[src/rtl/mips_pkg.sv]
// Constants shared by the multicycle MIPS datapath: register file geometry,
// the special register indices and the stack pointer reset value.
package mips_pkg;

  localparam int DATA_W     = 32;
  localparam int REG_ADDR_W = 5;
  localparam int SP_RESET   = 227;

  localparam logic [REG_ADDR_W-1:0] REG_ZERO = 5'd0;
  localparam logic [REG_ADDR_W-1:0] REG_SP   = 5'd29;
  localparam logic [REG_ADDR_W-1:0] REG_RA   = 5'd31;

  // $0 is hardwired: writes to it vanish and reads of it return zero.
  function automatic logic is_zero_reg(input logic [REG_ADDR_W-1:0] idx);
    return idx == REG_ZERO;
  endfunction

endpackage

[src/rtl/reg_bank_if.sv]
// Register file port bundle: write-back, two read ports and the A/B operand
// registers, with the control side as master and the register bank as slave.
interface reg_bank_if #(parameter int DATA_W = 32);

  logic              reg_write;
  logic [4:0]        read_reg1;
  logic [4:0]        read_reg2;
  logic [4:0]        write_reg;
  logic [DATA_W-1:0] write_data;
  logic              a_load;
  logic              b_load;
  logic [DATA_W-1:0] read_data1;
  logic [DATA_W-1:0] read_data2;
  logic [DATA_W-1:0] a_out;
  logic [DATA_W-1:0] b_out;

  modport master (
    output reg_write, read_reg1, read_reg2, write_reg, write_data, a_load, b_load,
    input  read_data1, read_data2, a_out, b_out
  );

  modport slave (
    input  reg_write, read_reg1, read_reg2, write_reg, write_data, a_load, b_load,
    output read_data1, read_data2, a_out, b_out
  );

endinterface

[src/rtl/reg32_load.sv]
// Load-enabled datapath register with asynchronous active-low clear; used for
// the A/B operand latches and for PC, IR, MDR and ALUOut.
module reg32_load #(
  parameter int DATA_W = 32
) (
  input  logic              clk,
  input  logic              reset,
  input  logic              load,
  input  logic [DATA_W-1:0] d,
  output logic [DATA_W-1:0] q
);

  always_ff @(posedge clk or negedge reset) begin
    if (!reset) begin
      q <= '0;
    end else if (load) begin
      q <= d;
    end
  end

endmodule

[src/rtl/reg_bank.sv]
// Architectural register file of the multicycle MIPS datapath: 32 entries,
// two combinational read ports, one write port, plus the A/B operand registers.
module reg_bank #(
  parameter int DATA_W   = mips_pkg::DATA_W,
  parameter int SP_RESET = mips_pkg::SP_RESET
) (
  input logic       clk,
  input logic       reset,
  reg_bank_if.slave bus
);

  import mips_pkg::*;

  logic [DATA_W-1:0] regs [32];

  always_ff @(posedge clk or negedge reset) begin
    if (!reset) begin
      for (int i = 0; i < 32; i++) begin
        regs[i] <= '0;
      end
      regs[REG_SP] <= DATA_W'(SP_RESET);
    end else if (bus.reg_write && !is_zero_reg(bus.write_reg)) begin
      regs[bus.write_reg] <= bus.write_data;
    end
  end

  // No write-to-read bypass: a same-edge write is seen only after the edge,
  // so A/B capture the pre-write contents.
  assign bus.read_data1 = is_zero_reg(bus.read_reg1) ? '0 : regs[bus.read_reg1];
  assign bus.read_data2 = is_zero_reg(bus.read_reg2) ? '0 : regs[bus.read_reg2];

  reg32_load #(.DATA_W(DATA_W)) u_a_reg (
    .clk   (clk),
    .reset (reset),
    .load  (bus.a_load),
    .d     (bus.read_data1),
    .q     (bus.a_out)
  );

  reg32_load #(.DATA_W(DATA_W)) u_b_reg (
    .clk   (clk),
    .reset (reset),
    .load  (bus.b_load),
    .d     (bus.read_data2),
    .q     (bus.b_out)
  );

endmodule
[src/flat_wrapper.sv]
// flat-port wrapper written by rule: the top's interface ports become plain ports
module reg_bank_flat import mips_pkg::*;
#(
  parameter int DATA_W   = mips_pkg::DATA_W,
  parameter int SP_RESET = mips_pkg::SP_RESET
)
  (clk, reset, bus_reg_write, bus_read_reg1, bus_read_reg2, bus_write_reg, bus_write_data, bus_a_load, bus_b_load, bus_read_data1, bus_read_data2, bus_a_out, bus_b_out);
  reg_bank_if #(.DATA_W(DATA_W)) bus_i ();
  input logic clk;
  input logic reset;
  input wire logic [$bits(bus_i.reg_write)-1:0] bus_reg_write;
  input wire logic [$bits(bus_i.read_reg1)-1:0] bus_read_reg1;
  input wire logic [$bits(bus_i.read_reg2)-1:0] bus_read_reg2;
  input wire logic [$bits(bus_i.write_reg)-1:0] bus_write_reg;
  input wire logic [$bits(bus_i.write_data)-1:0] bus_write_data;
  input wire logic [$bits(bus_i.a_load)-1:0] bus_a_load;
  input wire logic [$bits(bus_i.b_load)-1:0] bus_b_load;
  output wire logic [$bits(bus_i.read_data1)-1:0] bus_read_data1;
  output wire logic [$bits(bus_i.read_data2)-1:0] bus_read_data2;
  output wire logic [$bits(bus_i.a_out)-1:0] bus_a_out;
  output wire logic [$bits(bus_i.b_out)-1:0] bus_b_out;
  assign bus_i.reg_write = bus_reg_write;
  assign bus_i.read_reg1 = bus_read_reg1;
  assign bus_i.read_reg2 = bus_read_reg2;
  assign bus_i.write_reg = bus_write_reg;
  assign bus_i.write_data = bus_write_data;
  assign bus_i.a_load = bus_a_load;
  assign bus_i.b_load = bus_b_load;
  assign bus_read_data1 = bus_i.read_data1;
  assign bus_read_data2 = bus_i.read_data2;
  assign bus_a_out = bus_i.a_out;
  assign bus_b_out = bus_i.b_out;
  reg_bank #(.DATA_W(DATA_W), .SP_RESET(SP_RESET)) u_core (.clk(clk), .reset(reset), .bus(bus_i));
endmodule
[config.mk]
export PLATFORM = ihp-sg13g2
export DESIGN_NAME = reg_bank_flat
export DESIGN_NICKNAME = d
export VERILOG_FILES = /design/src/rtl/mips_pkg.sv /design/src/rtl/reg_bank_if.sv /design/src/rtl/reg32_load.sv /design/src/rtl/reg_bank.sv /design/src/flat_wrapper.sv
export SDC_FILE = /design/constraint.sdc
export NUM_CORES = 2
export LEC_CHECK = 0
export ABC_AREA = 1
export ABC_CLOCK_PERIOD_IN_PS = 3000
export BUFFER_PORTS_ARGS = -buffer_cell sg13g2_buf_2
export CORE_MARGIN = 22
export CORE_UTILIZATION = 35
export DETAILED_ROUTE_END_ITERATION = 8
export PLACE_DENSITY = 0.59
export SLEW_MARGIN = 25
export SYNTH_ARGS = -nofsm -noshare
export SYNTH_HDL_FRONTEND = slang
export SYNTH_HIERARCHICAL = 1
export SYNTH_SLANG_ARGS = --single-unit
[constraint.sdc]
create_clock -name clk -period 3 [get_ports clk]
set_clock_uncertainty 0.2 [all_clocks]
set_input_delay 0.6 -clock clk [delete_from_list [all_inputs] [get_ports clk]]
set_output_delay 0.6 -clock clk [all_outputs]
set_load 0.1 [all_outputs]
==> flow_summary.toml <==
[run_status]
status = "complete, but fails checks"
violations = "max-fanout violations"

[floorplanning]
start_util = 0.353
taps = 0
die_y_um = 619
dieArea_mm2 = 0.383
num_io_pins = 180
rows = 151
core_mm2 = 0.328
die_x_um = 619

[place]
gp_congestion = 0.533
place_hpwl_um = 279000
placed_cells = 9089
io_buffer_count = 179

[logic_synthesis]
yosys.area_share.simple = 0.248
synth.distinct_cells = 26
synth_comb_area_leader = "simple AND/OR/NAND/NOR gates"
avgSynthCellArea_um2 = 14.3
synth_xor_area_frac = 0
syn_inst = 8123
yosysSeqAreaShare = 0.447
synth_area_mm2 = 0.116
syn-num-nets = 8175
synth_seq_cells = 1056
ys_warn_count = 6
synth_compound_area_frac = 0.170
synth_mux_area_frac = 0

[cts]
cts_max_path_buffers = 4
clk_pin_slew_worst_paths_ns = 0.02
htreeDepth = 5
cts_root_buf = "buf_16"
clk_latency_ns = 0.44
cts_tree = "built"
cts_sinks = 1056
cts-buffers-inserted = 181

[route]
drt-initial-drc-count = 4992
detail-route-antenna-nets = 0
vias = 63300
wl_per_cell_um = 38.5
viasPerCell = 6.82
wl_um = 357000
dr.pass1.iters = 5
drc = 0

[worst_setup_path]
critical_path_class = "in2out"
crit_chain = "buf_2 -> buf_1 -> buf_8 -> buf_4 -> buf_1 -> a21oi_1 -> o21ai_1 -> nand3_1 -> nand2_1 -> nor2b_1 -> nor2_1 -> nor2_1 -> buf_2 -> buf_16"
cp_data_required_time_ns = 2.20
crit_buf_inv = 7
critPathCaptureType = "output port"
arrival_ns = 2.11
cp_slowest_cell = "buf_1"
cpPeakStageDelay_ns = 0.16
cp_top_family = "buffers and inverters"
start_kind = "input pin"
crit_fanout = 8

[pwr]
p_sw_mw = 10.0
p_per_area_mw_per_mm2 = 335
internal-power_mw = 33.9
p_seq_frac = 0.540
peakVddDrop_uv = 23800
power_frac_comb = 0.149
power.share.clock = 0.311
total_power_mw = 43.9
switching_share = 0.228
power.leakage_nw = 13100

[sta]
fanout_violations = 1
fin_crit_sh = 0.969
hold_ws_ns = 0.0820
layout_min_cycle_time_ns = 2.91
finalMaxSlewViolations = 0
timing.fmax_mhz = 344
relSlewSlack = 0.728
tns_ns = 0
rsz0062_at_grt = "yes"
setup_viol = 0
hold_viol = 0
worst_slew_pin_slew_ns = 0.682

[grt]
grt_pass1_wl_um = 503000
grt_pass1_vias = 59700
antenna_found_initial = 8
grt.total_usage = 0.116
grt_overflow_total = 0
grt_max_degree = 17

[min_path]
hp-class = "reg2reg"

[final_layout]
synthToLayoutAreaGrowth_pct = 13.2
fin_cells = 9282
seqCellArea_mm2 = 0.0517
layout-drive-gt1-share = 0.123
final_nets = 9330
utilization = 0.399
num-fill-cells = 20700
multi_input_area_mm2 = 0.0486

[flow_run]
maxCapViolCount = 0
==> cell usage after synthesis (all sizes together) <==
cell | count | area (um2)
o21ai | 1481 | 13400
nand2b | 182 | 1650
nand3 | 587 | 5330
nor2b | 144 | 1310
nand4 | 6 | 65.3
nand3b | 3 | 38.1
nand2 | 2313 | 17300
a21oi | 561 | 5110
nor3 | 48 | 486
nor2 | 348 | 2600
dfrbpq | 1056 | 51700
inv | 557 | 3130
buf | 733 | 12500
a22oi | 104 | 1130
==> worst min-delay path: stages, from the launching register on <==
cell      delay, ns
dfrbpq_1       0.18
nand2_2        0.04
nand2_2        0.03
==> timing repair <==
item / CTS / global route
setup endpoints to repair: 59 / 51
hold buffers: 5 / 0
endpoints found under the hold margin: 5 / 0
pin swaps: 2 / 14
setup buffers: 0 / 2
resized for setup: 32 / 107
==> final cells by class <==
| class | count | share of cell area |
|---|---|---|
| sequential | 1056 | 0.395 |
| timing repair buffer | 1705 | 0.147 |
| antenna | 2 | 0.0000830 |
| clock buffer | 185 | 0.0640 |
| multi-input combinational | 5777 | 0.370 |
| inverter | 557 | 0.0240 |
==> power groups by stage <==
stage | clock network [mW] | logic, mW | registers (mW)
2_1_floorplan | 0 | 3.91 | 23.7
5_1_grt | 14.1 | 7.12 | 23.9
4_1_cts | 13.6 | 6.41 | 23.7
3_5_place_dp | 0 | 6.37 | 23.8
3_3_place_gp | 0 | 6.25 | 23.7
6_report | 13.7 | 6.54 | 23.7
==> path summary, 6_finish.rpt <==
check                                                 from                          endpoint  slack [ns]  depth (start not counted)
hold / removal             u_core/u_b_reg/q[3]$_DFFE_PN0P_   u_core/u_b_reg/q[3]$_DFFE_PN0P_        0.08                          2
max in group asynchronous                            reset      u_core/regs[245]$_DFFE_PN0P_        1.41                          5
setup reg to reg               u_core/regs[12]$_DFFE_PN0P_  u_core/u_b_reg/q[12]$_DFFE_PN0P_        1.40                         12
min in group asynchronous                            reset      u_core/regs[415]$_DFFE_PN0P_        0.28                          1
setup / recovery                          bus_read_reg2[1]                bus_read_data2[24]        0.09                         14
hold reg to reg            u_core/u_b_reg/q[3]$_DFFE_PN0P_   u_core/u_b_reg/q[3]$_DFFE_PN0P_        0.08                          2
==> state kept, by name, summed over array words and instances, names as in the netlist <==
register,cells
u_core/u_a_reg/q,32
u_core/u_b_reg/q,32
u_core/regs,992
==> layout by cell type, fill, tap and decap left out <==
cell type      count
nand2_1         2173
o21ai_1         1481
dfrbpq_1        1056
buf_1            959
nand3_1          587
a21oi_1          557
inv_1            546
buf_2            396
nor2_1           313
buf_16           253
nand2b_1         182
buf_8            168
nand2_2          140
nor2b_1          124
buf_4            109
a22oi_1          104
nor3_1            41
nor2_2            35
nor2b_2           20
nor3_2             7
nand4_1            6
dlygate4sd3_1      5
inv_2              5
a21oi_2            4
inv_8              3
nand3b_1           3
antennanp          2
inv_16             2
inv_4              1
==> cell families after synthesis <==
group | after synthesis
AND/OR/NAND/NOR | 3631
AO/OA/AOI/OAI | 2146
flip-flops | 1056
buffers and inverters | 1290
==> metal layers <==
metal,up-vias,wire length (um),part of all wire,GRT usage
Metal1,29700,-,-,-
Metal2,30200,155000,0.43,0.253
Metal3,3284,173000,0.48,0.204
Metal4,92,28400,0.079,0.0105
Metal5,-,1180,0.0033,0.000400
==> stage by stage <==
stage	worst slack, ns	area (um2)
5_1_grt	-0.0356	131000
4_1_cts	0.00281	131000
6_report	0.0931	131000
2_1_floorplan	0.264	116000
3_5_place_dp	-0.730	122000
3_3_place_gp	-0.381	122000
(Power assumes the default switching activity.)
